==> config.mk <==
export PLATFORM = asap7
export DESIGN_NAME = esn_predict
export DESIGN_NICKNAME = d
export VERILOG_FILES = /design/src/rtl/esn_predict.sv
export SDC_FILE = /design/constraint.sdc
export NUM_CORES = 2
export LEC_CHECK = 0
export ABC_CLOCK_PERIOD_IN_PS = 1770
export BUFFER_PORTS_ARGS = -buffer_cell BUFx4_ASAP7_75t_R
export CAP_MARGIN = 10
export CORE_MARGIN = 1
export CORE_UTILIZATION = 45
export CORNER = WC
export DETAILED_ROUTE_END_ITERATION = 8
export HOLD_SLACK_MARGIN = 15.0
export PLACE_DENSITY = 0.67
export SYNTH_ARGS = -nofsm -noshare
export SYNTH_HDL_FRONTEND = slang
export SYNTH_SLANG_ARGS = --single-unit
export TNS_END_PERCENT = 100
==> constraint.sdc <==
# times in ps, capacitances in fF
create_clock -name clk -period 1770 [get_ports clk]
set_input_delay 177 -clock clk [delete_from_list [all_inputs] [get_ports clk]]
set_output_delay 177 -clock clk [all_outputs]
set_load 2 [all_outputs]
==> src/rtl/esn_predict.sv <==
// Purpose : ESN test-phase readout; est = sat32((sum W[k]*X[k]) >>> FRAC) via one serial MAC.
// Latency : state accepted at edge t -> est_valid pulse in cycle t+N+1; next state at edge t+N+2.
// Backpressure: xs_ready low while busy (states are not buffered); est_valid is a one-cycle pulse, never held.
//
// Ports:
//   clk        rising-edge clock
//   rst_N      synchronous reset, active HIGH (1 = reset) despite the name
//   w_load     one-cycle strobe capturing W_in (shadowed while a computation runs)
//   W_in       packed weights, element i = W_in[i*WW +: WW]
//   xs_valid   XSTATE valid; accepted only while xs_ready is high
//   XSTATE     packed extended state, element i = XSTATE[i*XW +: XW]
//   xs_ready   block can accept a state this cycle
//   est_valid  one-cycle pulse, est has a new value
//   est        saturated prediction, held between pulses
//   busy       MAC or DONE in progress
module esn_predict #(
    parameter int N    = 8,
    parameter int WW   = 32,
    parameter int XW   = 16,
    parameter int FRAC = 15
) (
    input  logic            clk,
    input  logic            rst_N,
    input  logic            w_load,
    input  logic [N*WW-1:0] W_in,
    input  logic            xs_valid,
    input  logic [N*XW-1:0] XSTATE,
    output logic            xs_ready,
    output logic            est_valid,
    output logic [31:0]     est,
    output logic            busy
);

    localparam int KW = (N > 1) ? $clog2(N) : 1;
    localparam int PW = WW + XW;
    localparam int AW = PW + $clog2(N);

    // Saturation limits expressed at accumulator width.
    localparam logic signed [AW-1:0] MAXV = {{(AW-32){1'b0}}, 32'h7FFF_FFFF};
    localparam logic signed [AW-1:0] MINV = {{(AW-32){1'b1}}, 32'h8000_0000};

    typedef enum logic [1:0] {
        S_IDLE = 2'd0,
        S_MAC  = 2'd1,
        S_DONE = 2'd2
    } state_t;

    state_t                 state_q;
    logic [KW-1:0]          k_q;
    logic signed [AW-1:0]   acc_q;
    logic [N*WW-1:0]        w_q;
    logic [N*WW-1:0]        shadow_q;
    logic                   pend_q;
    logic [N*XW-1:0]        x_q;
    logic [31:0]            est_q;
    logic                   est_vld_q;
    logic                   busy_q;
    logic                   rdy_q;

    // Current MAC operands, product and sign-extended product.
    logic signed [WW-1:0]   w_k;
    logic signed [XW-1:0]   x_k;
    logic signed [PW-1:0]   prod;
    logic signed [AW-1:0]   prod_ext;
    logic signed [AW-1:0]   shifted;
    logic [31:0]            sat;

    always_comb begin
        w_k      = w_q[int'(k_q)*WW +: WW];
        x_k      = x_q[int'(k_q)*XW +: XW];
        prod     = w_k * x_k;
        prod_ext = {{(AW-PW){prod[PW-1]}}, prod};
        shifted  = acc_q >>> FRAC;
        if (shifted > MAXV) begin
            sat = 32'h7FFF_FFFF;
        end else if (shifted < MINV) begin
            sat = 32'h8000_0000;
        end else begin
            sat = shifted[31:0];
        end
    end

    always_ff @(posedge clk) begin
        if (rst_N) begin
            state_q   <= S_IDLE;
            k_q       <= '0;
            acc_q     <= '0;
            w_q       <= '0;
            shadow_q  <= '0;
            pend_q    <= 1'b0;
            x_q       <= '0;
            est_q     <= '0;
            est_vld_q <= 1'b0;
            busy_q    <= 1'b0;
            rdy_q     <= 1'b0;
        end else begin
            est_vld_q <= 1'b0;
            case (state_q)
                S_IDLE: begin
                    // A weight load in the accept cycle lands before the first MAC reads w_q.
                    if (w_load) begin
                        w_q <= W_in;
                    end
                    if (xs_valid && rdy_q) begin
                        x_q     <= XSTATE;
                        acc_q   <= '0;
                        k_q     <= '0;
                        state_q <= S_MAC;
                        busy_q  <= 1'b1;
                        rdy_q   <= 1'b0;
                    end else begin
                        busy_q  <= 1'b0;
                        rdy_q   <= 1'b1;
                    end
                end
                S_MAC: begin
                    if (w_load) begin
                        shadow_q <= W_in;
                        pend_q   <= 1'b1;
                    end
                    acc_q <= acc_q + prod_ext;
                    k_q   <= k_q + KW'(1);
                    if (k_q == KW'(N-1)) begin
                        state_q <= S_DONE;
                    end
                end
                S_DONE: begin
                    est_q     <= sat;
                    est_vld_q <= 1'b1;
                    state_q   <= S_IDLE;
                    busy_q    <= 1'b0;
                    rdy_q     <= 1'b1;
                    pend_q    <= 1'b0;
                    // A fresh load on the commit edge beats the older shadow copy.
                    if (w_load) begin
                        w_q <= W_in;
                    end else if (pend_q) begin
                        w_q <= shadow_q;
                    end
                end
                default: begin
                    state_q <= S_IDLE;
                end
            endcase
        end
    end

    assign xs_ready  = rdy_q;
    assign est_valid = est_vld_q;
    assign est       = est_q;
    assign busy      = busy_q;

endmodule

==> asap7_excerpts/config.mk <==
# Some lines of asap7/config.mk
# A value set with ?= is a default, which the design's own settings replace.
export DONT_USE_CELLS          = *x1p*_ASAP7* *xp*_ASAP7*
export DONT_USE_CELLS          += SDF* ICG*
export MIN_ROUTING_LAYER       ?= M2
export MIN_CLK_ROUTING_LAYER   ?= M4
export MAX_ROUTING_LAYER       ?= M7
==> asap7_excerpts/tech.lef <==
# Some lines of asap7/lef/asap7_tech_1x_201209.lef
LAYER M1
  TYPE ROUTING ;
  DIRECTION VERTICAL ;
  PITCH 0.036 ;
  WIDTH 0.018 ;
END M1
LAYER M2
  TYPE ROUTING ;
  DIRECTION HORIZONTAL ;
  WIDTH 0.018 ;
  PITCH 0.045 0.036 ;
END M2
LAYER M3
  TYPE ROUTING ;
  DIRECTION VERTICAL ;
  PITCH 0.036 ;
  WIDTH 0.018 ;
END M3
LAYER M4
  TYPE ROUTING ;
  DIRECTION HORIZONTAL ;
  PITCH 0.048 ;
  WIDTH 0.024 ;
END M4
LAYER M5
  TYPE ROUTING ;
  DIRECTION VERTICAL ;
  PITCH 0.048 ;
  WIDTH 0.024 ;
END M5
LAYER M6
  TYPE ROUTING ;
  DIRECTION HORIZONTAL ;
  PITCH 0.064 ;
  WIDTH 0.032 ;
END M6
LAYER M7
  TYPE ROUTING ;
  DIRECTION VERTICAL ;
  PITCH 0.064 ;
  WIDTH 0.032 ;
  TYPE ROUTING ;
  DIRECTION VERTICAL ;
END M7
# Some lines of asap7/lef/asap7sc7p5t_28_R_1x_220121a.lef
SITE asap7sc7p5t
  CLASS CORE ;
  SIZE 0.054 BY 0.270 ;
END asap7sc7p5t
==> asap7_excerpts/setRC.tcl <==
# Some lines of asap7/setRC.tcl
# kohm/um and fF/um, for estimates until the routed wires are extracted.
set_layer_rc -layer M2 -resistance 4.62311E-02 -capacitance 1.84542E-01
set_layer_rc -layer M3 -resistance 3.63251E-02 -capacitance 1.53955E-01
set_layer_rc -layer M4 -resistance 2.03083E-02 -capacitance 1.89434E-01
set_layer_rc -layer M5 -resistance 1.93005E-02 -capacitance 1.71593E-01
set_layer_rc -layer M6 -resistance 1.18619E-02 -capacitance 1.76146E-01
set_layer_rc -layer M7 -resistance 1.25311E-02 -capacitance 1.47030E-01
set_wire_rc -signal -resistance 3.23151E-02 -capacitance 1.73323E-01
set_wire_rc -clock -resistance 5.13971E-02 -capacitance 1.44549E-01
==> asap7_excerpts/cells.lib <==
/* Excerpt of the cell library that the flow read, with its values unchanged. Cells: for some kinds
   of gate, the type with the most instances after synthesis. Some cells of the worst setup path
   after layout are included. Some of that path's arcs have their delay table, in full. Where
   several tables fit an arc's edges, the slowest sets its delay; tables that set no delay on this
   path are left out. Further tables are examples, with their first few index points only. Units and
   nominal conditions, the same in each file, are given once. Other cells, attributes and tables are
   omitted. */
/* asap7/lib/NLDM/asap7sc7p5t_INVBUF_RVT_SS_nldm_220122.lib.gz */
library (asap7sc7p5t_INVBUF_RVT_SS_nldm_211120) {
  delay_model : table_lookup;
  capacitive_load_unit (1,ff);
  leakage_power_unit : "1pW";
  time_unit : "1ps";
  voltage_unit : "1V";
  nom_temperature : 100;
  nom_voltage : 0.63;
  operating_conditions (PVT_0P63V_100C) {
    process : 1;
    temperature : 100;
    voltage : 0.63;
  }
  cell (BUFx2_ASAP7_75t_R) {
    area : 0.0729;
    leakage_power () {
      value : 1885.9;
    }
    pin (Y) {
      direction : output;
      function : "A";
      max_capacitance : 92.16;
    }
    pin (A) {
      direction : input;
      capacitance : 0.5065;
    }
  }
  cell (INVx1_ASAP7_75t_R) {
    area : 0.04374;
    leakage_power () {
      value : 707.158;
    }
    pin (Y) {
      direction : output;
      function : "!A";
      max_capacitance : 46.08;
    }
    pin (A) {
      direction : input;
      capacitance : 0.578766;
    }
  }
}
/* asap7/lib/NLDM/asap7sc7p5t_OA_RVT_SS_nldm_211120.lib.gz */
library (asap7sc7p5t_OA_RVT_SS_nldm_211120) {
  lu_table_template (delay_template_7x7_x1) {
    variable_1 : input_net_transition;
    variable_2 : total_output_net_capacitance;
  }
  power_lut_template (power_template_7x7_x1) {
    variable_1 : input_transition_time;
    variable_2 : total_output_net_capacitance;
  }
  cell (OA211x2_ASAP7_75t_R) {
    area : 0.11664;
    leakage_power () {
      value : 2244.72;
    }
    pin (Y) {
      direction : output;
      function : "(A1 * B * C) + (A2 * B * C)";
      max_capacitance : 92.16;
      internal_power () {
        related_pin : "C";
        when : "(!A1 * A2 * B)";
        rise_power (power_template_7x7_x1) {
          index_1 ("5, 10");
          index_2 ("1.44, 2.88");
          values ( \
            "0.144204, 0.147983", \
            "0.143526, 0.147316" \
          );
        }
      }
    }
    pin (A1) {
      direction : input;
      capacitance : 0.452518;
    }
    pin (A2) {
      direction : input;
      capacitance : 0.481403;
    }
    pin (B) {
      direction : input;
      capacitance : 0.364942;
    }
    pin (C) {
      direction : input;
      capacitance : 0.375156;
    }
  }
  cell (OAI21x1_ASAP7_75t_R) {
    area : 0.11664;
    pin (Y) {
      direction : output;
      function : "(!A1 * !A2) + (!B)";
      max_capacitance : 46.08;
      timing () {
        related_pin : "A1";
        timing_sense : negative_unate;
        timing_type : combinational;
        cell_rise (delay_template_7x7_x1) {
          index_1 ("5, 10, 20, 40, 80, 160, 320");
          index_2 ("0.72, 1.44, 2.88, 5.76, 11.52, 23.04, 46.08");
          values ( \
            "15.1121, 19.7883, 28.9971, 47.2945, 83.7666, 156.639, 302.286", \
            "16.5229, 21.1769, 30.4519, 48.7132, 85.1922, 158.079, 303.734", \
            "19.5484, 24.2141, 33.5061, 51.8059, 88.3018, 161.168, 306.681", \
            "24.8917, 30.4295, 39.6214, 58.0573, 94.6198, 167.424, 312.977", \
            "31.8561, 39.0261, 51.4414, 71.398, 107.616, 180.421, 324.972", \
            "40.9658, 50.5657, 66.8712, 93.0214, 134.208, 206.731, 351.596", \
            "53.2179, 65.57, 86.8311, 121.583, 175.307, 259.489, 403.246" \
          );
        }
      }
    }
    pin (A1) {
      direction : input;
      capacitance : 1.02824;
    }
    pin (A2) {
      direction : input;
      capacitance : 0.874367;
    }
    pin (B) {
      direction : input;
      capacitance : 1.16756;
    }
  }
}
/* asap7/lib/NLDM/asap7sc7p5t_SEQ_RVT_SS_nldm_220123.lib */
library (asap7sc7p5t_SEQ_RVT_SS_nldm_220123) {
  power_lut_template (passive_power_template_7x1) {
    variable_1 : input_transition_time;
  }
  cell (DFFHQNx1_ASAP7_75t_R) {
    area : 0.2916;
    leakage_power () {
      value : 3148.24;
    }
    pin (QN) {
      direction : output;
      function : "IQN";
      max_capacitance : 46.08;
    }
    pin (CLK) {
      direction : input;
      capacitance : 0.446638;
      internal_power () {
        when : "(!D * !QN)";
        fall_power (passive_power_template_7x1) {
          index_1 ("5, 10, 20");
          values ( \
            "0.451302, 0.449199, 0.445102" \
          );
        }
      }
    }
    pin (D) {
      direction : input;
      capacitance : 0.524726;
    }
    ff (IQN,IQNN) {
      clocked_on : "CLK";
      next_state : "!D";
    }
  }
}
/* asap7/lib/NLDM/asap7sc7p5t_SIMPLE_RVT_SS_nldm_211120.lib.gz */
library (asap7sc7p5t_SIMPLE_RVT_SS_nldm_211120) {
  lu_table_template (delay_template_7x7_x1) {
    variable_1 : input_net_transition;
    variable_2 : total_output_net_capacitance;
  }
  cell (FAx1_ASAP7_75t_R) {
    area : 0.20412;
    pin (CON) {
      direction : output;
      function : "(!A * !B) + (!A * !CI) + (!B * !CI)";
      max_capacitance : 46.08;
    }
    pin (SN) {
      direction : output;
      function : "(A * B * !CI) + (A * !B * CI) + (!A * B * CI) + (!A * !B * !CI)";
      max_capacitance : 46.08;
      timing () {
        related_pin : "CON";
        timing_sense : negative_unate;
        timing_type : combinational_fall;
        when : "(A * B * !CI)";
        cell_fall (delay_template_7x7_x1) {
          index_1 ("5, 10, 20, 40, 80, 160, 320");
          index_2 ("0.72, 1.44, 2.88, 5.76, 11.52, 23.04, 46.08");
          values ( \
            "12.6039, 17.5573, 27.3107, 46.6968, 85.3799, 162.684, 317.284", \
            "14.3896, 19.342, 29.1364, 48.5374, 87.2172, 164.574, 319.148", \
            "18.0133, 22.9981, 32.7617, 52.1549, 90.8735, 168.256, 322.784", \
            "24.0216, 30.1571, 40.2189, 59.6543, 98.2342, 175.656, 330.342", \
            "32.0357, 40.5144, 53.7964, 74.6572, 113.298, 190.663, 344.961", \
            "42.3928, 54.2927, 72.6105, 100.436, 142.833, 220.702, 375.271", \
            "56.4104, 72.7694, 98.4662, 136.505, 194.663, 280.695, 434.569" \
          );
        }
      }
    }
    pin (A) {
      direction : input;
      capacitance : 1.68142;
    }
    pin (B) {
      direction : input;
      capacitance : 1.83977;
    }
    pin (CI) {
      direction : input;
      capacitance : 1.3961;
    }
  }
  cell (NAND2x1_ASAP7_75t_R) {
    area : 0.08748;
    leakage_power () {
      value : 1019.9;
    }
    pin (Y) {
      direction : output;
      function : "(!A) + (!B)";
      max_capacitance : 46.08;
    }
    pin (A) {
      direction : input;
      capacitance : 0.924899;
    }
    pin (B) {
      direction : input;
      capacitance : 0.924444;
    }
  }
}
# ---- Word-level counts from Yosys, hierarchy flattened
# Cells that the tools add are included.
dict set report totals {
  reg_bits 732
  input_bits 388
  out_inout_bits 35
  elab_cells 57
}
dict set report op_classes {
  n_addsub 2
  n_mul 1
  order_cmp 2
  eq_ne 8
  shifts 2
  mux 20
  reduce_logical 11
}
# cell count
set op_table {}
lappend op_table {{$mux W256} 3}
lappend op_table {{$pmux W256 S2} 1}
lappend op_table {{$shiftx A256 B9 Y32} 1}
lappend op_table {{$shiftx A128 B8 Y16} 1}
lappend op_table {{$pmux W51 S2} 1}
lappend op_table {{$mux W32} 2}
lappend op_table {{$add A51 B48 Y51} 1}
lappend op_table {{$mux W51} 1}
lappend op_table {{$mul A32 B16 Y48} 1}
lappend op_table {{$gt A36 B32 Y1 const B} 1}
lappend op_table {{$lt A36 B32 Y1 const B} 1}
lappend op_table {{$reduce_and A2 Y1} 5}
lappend op_table {{$ne A2 B2 Y1 const B} 4}
lappend op_table {{$pmux W1 S2} 3}
lappend op_table {{$pmux W3 S2} 1}
lappend op_table {{$reduce_bool A2 Y1} 3}
lappend op_table {{$mux W1} 4}
lappend op_table {{$mux W2} 2}
lappend op_table {{$pmux W2 S2} 1}
lappend op_table {{$add A3 B1 Y3 const B} 1}
lappend op_table {{$eq A3 B3 Y1 const B} 1}
lappend op_table {{$mux W3} 1}
lappend op_table {{$ne A3 B3 Y1 const B} 1}
lappend op_table {{$reduce_and A3 Y1} 1}
lappend op_table {{other kinds (4)} 4}

# ---- Depth between registers and ports, before layout
dict set report logic_depth {
  ltp_word 4
  ltp_mapped 38
}

# ---- Worst setup path after synthesis
# OpenSTA, ideal clock, no wires.
dict set report synth_path {
  path_kind {flip-flop to flip-flop}
  startpoint {register k_q[1]}
  endpoint {register acc_q[50]}
  setup_time_ps 29.8
  arrival_time_ps 1841.8
  setup_slack_ps -101.5
  stages_incl_launch_ff 35
  path_buffers 10
  path_cell_list {DFFHQNx1 BUFx6f BUFx12f BUFx3 BUFx2 BUFx2 BUFx2 BUFx2 BUFx2 BUFx2 NAND2x1 OA211x2 OR3x1 OA21x2 BUFx2 NAND2x1 FAx1 FAx1 NOR2x1 FAx1 INVx1 FAx1 INVx1 FAx1 MAJx2 MAJx2 MAJx2 OA211x2 OA21x2 AO221x1 OAI21x1 AO211x2 OA21x2 XNOR2x2 OAI22x1}
}
dict set report synth_via {
  elab_chain_len 4
}
# element line_no
set synth_rtl {}
lappend synth_rtl {{from (decl)} 49} ;# logic [KW-1:0] k_q;
lappend synth_rtl {{from (signal assigned)} 122} ;# k_q <= k_q + KW'(1);
lappend synth_rtl {{$shiftx A256 B9 Y32 or $shiftx A128 B8 Y16 (tied branches)} {69, 70}}
lappend synth_rtl {{$mul A32 B16 Y48 (*)} 71} ;# prod = w_k * x_k;
lappend synth_rtl {{$add A51 B48 Y51 (*)} 121} ;# acc_q <= acc_q + prod_ext;
lappend synth_rtl {{$pmux W51 S2 (*)} 98} ;# case (state_q)
lappend synth_rtl {{to (signal assigned)} 121}
lappend synth_rtl {{to (decl)} 50} ;# logic signed [AW-1:0] acc_q;
# Mark *: on every way between the ends. The rest lies on a longest branch, timed or not.
# A chain may end at the register's enable or synchronous reset.

# ---- Worst setup path in the final report
dict set report layout_path {
  startpoint {register k_q[0]}
  endpoint {register acc_q[47]}
}
# The elaborated chain is that of the path after synthesis.

# ---- The excerpt's cells in the synthesized netlist
# cell_type count area_um2
set synth_cells_by_type {}
lappend synth_cells_by_type {INVx1 1090 47.677}
lappend synth_cells_by_type {NAND2x1 953 83.368}
lappend synth_cells_by_type {BUFx2 875 63.788}
lappend synth_cells_by_type {OA211x2 782 91.212}
lappend synth_cells_by_type {DFFHQNx1 732 213.451}
lappend synth_cells_by_type {FAx1 526 107.367}
lappend synth_cells_by_type {OAI21x1 47 5.482}
lappend synth_cells_by_type {{other types (29)} 1648 192.062}
lappend synth_cells_by_type {{all cells} 6653 804.408}

# ---- Slew, load and delay along the final worst setup path
# With extracted wires. A load is pins plus wire; the timer also models wire resistance, so a delay can differ from the table's value at that load.
dict set report layout_launch {
  path_kind {flip-flop to flip-flop}
  launch_clock_arrival_ps 154.6
}
# cell_type arc edge_in_out input_wire_delay_ps in_slew_ps fanout load_cap_fF arc_delay_ps
set layout_path_arcs {}
lappend layout_path_arcs {DFFHQNx3 CLK->QN rise->fall 0.0 24.0 4 5.53 127.4}
lappend layout_path_arcs {BUFx6f A->Y fall->fall 0.2 63.6 25 19.82 52.1}
lappend layout_path_arcs {BUFx10 A->Y fall->fall 2.0 49.1 40 31.78 58.0}
lappend layout_path_arcs {BUFx2 A->Y fall->fall 16.2 70.3 12 6.60 63.3}
lappend layout_path_arcs {OR2x2 A->Y fall->fall 0.3 42.5 1 1.25 44.1}
lappend layout_path_arcs {OAI21x1 B->Y fall->rise 0.1 16.9 1 1.61 15.5}
lappend layout_path_arcs {AO21x1 A2->Y rise->rise 0.3 41.4 1 0.62 34.3}
lappend layout_path_arcs {OA21x2 A2->Y rise->rise 0.0 17.7 19 17.69 82.3}
lappend layout_path_arcs {AND2x2 A->Y rise->rise 12.3 149.8 2 2.10 56.8}
lappend layout_path_arcs {XNOR2x2 A->Y rise->fall 0.1 26.4 1 1.19 56.9}
lappend layout_path_arcs {XNOR2x2 B->Y fall->fall 0.2 17.4 1 1.94 44.6}
lappend layout_path_arcs {FAx1 A->CON fall->rise 0.2 21.6 1 1.52 44.5}
lappend layout_path_arcs {{[... 8 more ...]} -- -- -- -- -- -- --}
lappend layout_path_arcs {FAx1 B->CON fall->rise 0.2 35.3 3 3.44 75.1}
lappend layout_path_arcs {FAx1 CON->SN rise->fall 0.0 127.7 3 2.73 63.0}
lappend layout_path_arcs {XOR2x2 A->Y fall->rise 0.7 133.7 3 2.82 81.6}
lappend layout_path_arcs {NAND2x1 B->Y rise->fall 0.4 31.8 4 3.56 30.7}
lappend layout_path_arcs {OR2x2 B->Y fall->fall 0.3 41.5 2 1.58 45.9}
lappend layout_path_arcs {OR3x1 C->Y fall->fall 0.2 18.5 3 2.13 55.7}
lappend layout_path_arcs {OR3x1 C->Y fall->fall 0.3 33.7 1 0.62 48.0}
lappend layout_path_arcs {OR3x1 C->Y fall->fall 0.0 17.5 1 1.06 48.4}
lappend layout_path_arcs {AND3x1 A->Y fall->fall 0.1 22.2 3 4.21 43.3}
lappend layout_path_arcs {OAI21x1 A1->Y fall->rise 1.4 49.7 1 0.89 28.0}
lappend layout_path_arcs {XNOR2x2 B->Y rise->fall 0.1 33.1 1 1.12 58.2}
lappend layout_path_arcs {OAI22x1 B2->Y fall->rise 0.1 17.0 1 0.65 20.6}
dict set report layout_capture {
  arrival_time_ps 1827.8
  required_time_ps 1875.0
  setup_slack_ps 47.2
}

==> flow_metrics.py <==
metrics = {
    "die": {
        "initial_core_util_pct": 45.2,
        "die_w_um": 44.3,
        "ioPinCount": 423,
        "core-area_sq_mm": 0.00178,
        "die_area_sq_mm": 0.00196,
        "fp.dieH_um": 44.3,
        "rows": 156,
    },
    "synthesis": {
        "yosysWarnings": 1,
        "synth_seq_cells": 732,
        "ys_top_cells_by_count": "INVx1, NAND2x1, BUFx2, OA211x2, DFFHQNx1",
        "synth_top_cell_area_share_pct": 26.5,
        "synth.avg_cell_area_sq_um": 0.121,
        "synth_top_flop_cell": "DFFHQNx1",
        "synth_area_leaders": "DFFHQNx1, FAx1, OA211x2",
        "seq_area_frac_synth_pct": 26.5,
        "syn_nets": 7567,
        "synth.most_common_cell": "INVx1",
        "synth_area_sq_um": 804,
        "synthCells": 6653,
        "yosys.area.top_type": "DFFHQNx1",
        "async_flop_share_pct": 0,
        "synthDistinctLibCells": 36,
    },
    "cts": {
        "clk_pin_slew_worst_paths_ps": 26,
        "clockBufferDepth": 3,
        "cts_num_sinks": 732,
        "clock_latency_ps": 160,
        "numCtsBuffers": 44,
        "cts_tree": "built",
        "h-tree-depth": 2,
        "cts_root_buffer": "BUFx8",
    },
    "sta": {
        "max_freq_mhz": 580,
        "tightest_slew_ps": 340,
        "min_period_over_period_pct": 97.3,
        "setup_violations": 0,
        "post-route-min-period_ps": 1723,
        "tns_ps": 0,
        "fin_skew_ps": 27.3,
        "layout_setup_ws_ps": 47.2,
        "report.final.hold_viol_count": 0,
        "relSlewSlack_pct": -6.28,
        "maxSlewViolCount": 37,
    },
    "setup_path": {
        "timing.critical_path.mode_cell": "FAx1",
        "critPathMaxFanout": 40,
        "cp-end-kind": "flip-flop",
        "cp.arrival_ps": 1828,
        "reg2reg_to": "acc_q[47]",
        "timing.rr.start": "k_q[0]",
        "r2r_cells": 29,
        "setup.worst_path.start": "k_q[0]",
        "cp_num_buf_inv": 7,
        "worst-setup-path-type": "flip-flop to flip-flop",
        "worstSetupPathDepth": 29,
        "path_delay_family": "adder cells",
        "slowest_delay_ps": 138,
        "critPathCapture": "acc_q[47]",
        "crit_path_top_delay_cell": "FAx1",
        "required_ps": 1875,
        "start_kind": "flip-flop",
        "rrSetupSlack_ps": 47,
    },
    "layout": {
        "final_core_util_pct": 46.7,
        "stdcell_area_sq_um": 830,
        "antenna_cells": 0,
        "drive_above_1_share_pct": 36.8,
        "layout.nets": 7309,
        "syn_to_final_growth_pct": 3.22,
    },
    "global_route": {
        "track_usage_pct": 11.5,
        "grt_max_degree": 115,
        "overflow": 0,
        "grt_pass1_wl_um": 28600,
        "grt_pass1_vias": 48700,
    },
    "power_and_ir_drop": {
        "pwr-share-clk_pct": 20.6,
        "p_int_mw": 0.936,
        "p_comb_share_pct": 49.1,
        "leakage_nw": 10500,
        "p_sw_share_pct": 37.8,
        "switching_power_mw": 0.575,
        "vdd_drop_max_v": 0.00139,
        "power_frac_seq_pct": 30.3,
        "power.density_mw_per_mm2": 1830,
    },
    "drt": {
        "avgViaCountPerCell": 7.80,
        "dr_total_vias": 53200,
        "final_antenna_net_count": 0,
        "drc": 0,
        "drt-total-wl_um": 19000,
        "drt_iter0_markers": 1742,
        "drt-pass1-iter-count": 4,
        "detail_route.wl_per_cell_um": 2.79,
    },
    "place": {
        "dp_hpwl_um": 14800,
        "place_area_sq_um": 806,
        "gp_congestion": 0.654,
        "port_buffers": 422,
        "pre_cts_ws_ps": 20.1,
    },
    "hold_path": {
        "hp-class": "input port to flip-flop",
        "min-delay-start": "rst_N",
    },
    "run": {
        "max_cap_violations": 0,
    },
    "outcome": {
        "status": "finished with violations",
        "violations": "max-slew violations",
    },
}
[kinds of logic (layout without fill, tap and decap cells)]
| family | after synthesis | after routing | share of synthesized area, % |
|---|---|---|---|
| buffers and inverters | 1974 | 1752 | 14.0 |
| AND/OR/NAND/NOR | 1729 | 1729 | 18.9 |
| AO/OA/AOI/OAI | 1435 | 1435 | 22.4 |
| flip-flops | 732 | 732 | 26.5 |
| adder cells (fa/ha/maj) | 593 | 593 | 14.4 |
| XOR/XNOR | 190 | 190 | 3.79 |
[state kept, by name (all words and copies together) (netlist names)]
signal     flops
acc_q         51
state_q        2
est_valid      1
pend_q         1
w_q          256
xs_ready       1
est           32
shadow_q     256
busy           1
k_q            3
x_q          128
[power groups by stage]
stage / combinational, mW / clock (mW) / sequential [mW]
2_1_floorplan: 0.633 / 0 / 0.466
3_3_place_gp: 0.706 / 0 / 0.473
3_5_place_dp: 0.711 / 0 / 0.473
4_1_cts: 0.713 / 0.316 / 0.461
5_1_grt: 0.783 / 0.329 / 0.462
6_report: 0.747 / 0.314 / 0.461
[worst reg2reg max path: cells and delay by family (launching register included)]
kind / cells / stage delay, ps
AOI/OAI and AO/OA: 5 / 183
xor gates and xnor gates: 4 / 242
adders and majority gates: 5 / 416
buffers and inverters: 7 / 318
DFF: 1 / 127
and+or+nand+nor: 8 / 387
[metal layers]
| metal | up-vias | share of wire, % | GRT usage (%) | routed length (um) |
|---|---|---|---|---|
| M7 | - | 0.13 | 0.127 | 24 |
| M6 | 6 | 0.016 | 0.00313 | 3 |
| M1 | 19200 | - | - | - |
| M4 | 421 | 10 | 3.36 | 1910 |
| M3 | 2995 | 50 | 23.5 | 9470 |
| M2 | 30500 | 37 | 27.0 | 7010 |
| M5 | 10 | 3.2 | 2.31 | 618 |
[worst min-delay path by stage]
stage | depth (start not counted) | slack [ps] | to
6_report | 2 | 61 | w_q[47]
5_1_grt | 2 | 51 | w_q[47]
4_1_cts | 2 | 51 | w_q[47]
3_5_place_dp | 1 | 77 | acc_q[14]
3_3_place_gp | 1 | 76 | acc_q[9]
2_1_floorplan | 1 | 74 | acc_q[3]
[cells in the final DEF (no fill, tap or decap), types with 49 or more instances in the layout]
master    instances
OA21x2          144
AND2x2          395
INVx1          1088
AO21x1           95
XOR2x2           91
NOR2x1          135
OAI22x1          53
OA211x2         782
BUFx2            75
BUFx4           421
MAJx2            67
OR2x2           106
DFFHQNx1        729
FAx1            526
AOI211x1        258
OR3x1            76
AND3x1           49
XNOR2x2          97
NAND2x1         953
[metrics by stage]
stage               hold WS (ps)  total power [mW]  cells
finish                      61.3              1.52   6822
global route                51.2              1.57   6822
CTS                         51.2              1.49   6779
detailed placement          76.8              1.18   6696
global placement            76.4              1.18   6696
floorplan                   74.3              1.10   6653
[layout make-up]
class                   instances  area [sq um]
clock buffers                  63          16.9
inverters                    1092          47.9
repair buffers                578          58.3
flip-flops and latches        732           214
well taps                     391          11.4
fillers                      8688           948
multi-input cells            3947           479
clock inverters                19          3.79
[timing repair]
item                       in CTS  in global routing
resized for setup               0                 12
setup endpoints to repair       1                 18
hold buffers                    0                  0
pin swaps                       1                 27
cloned                          0                  0
setup buffers                   1                 43
No activity file was read; power rests on OpenSTA's default activity.
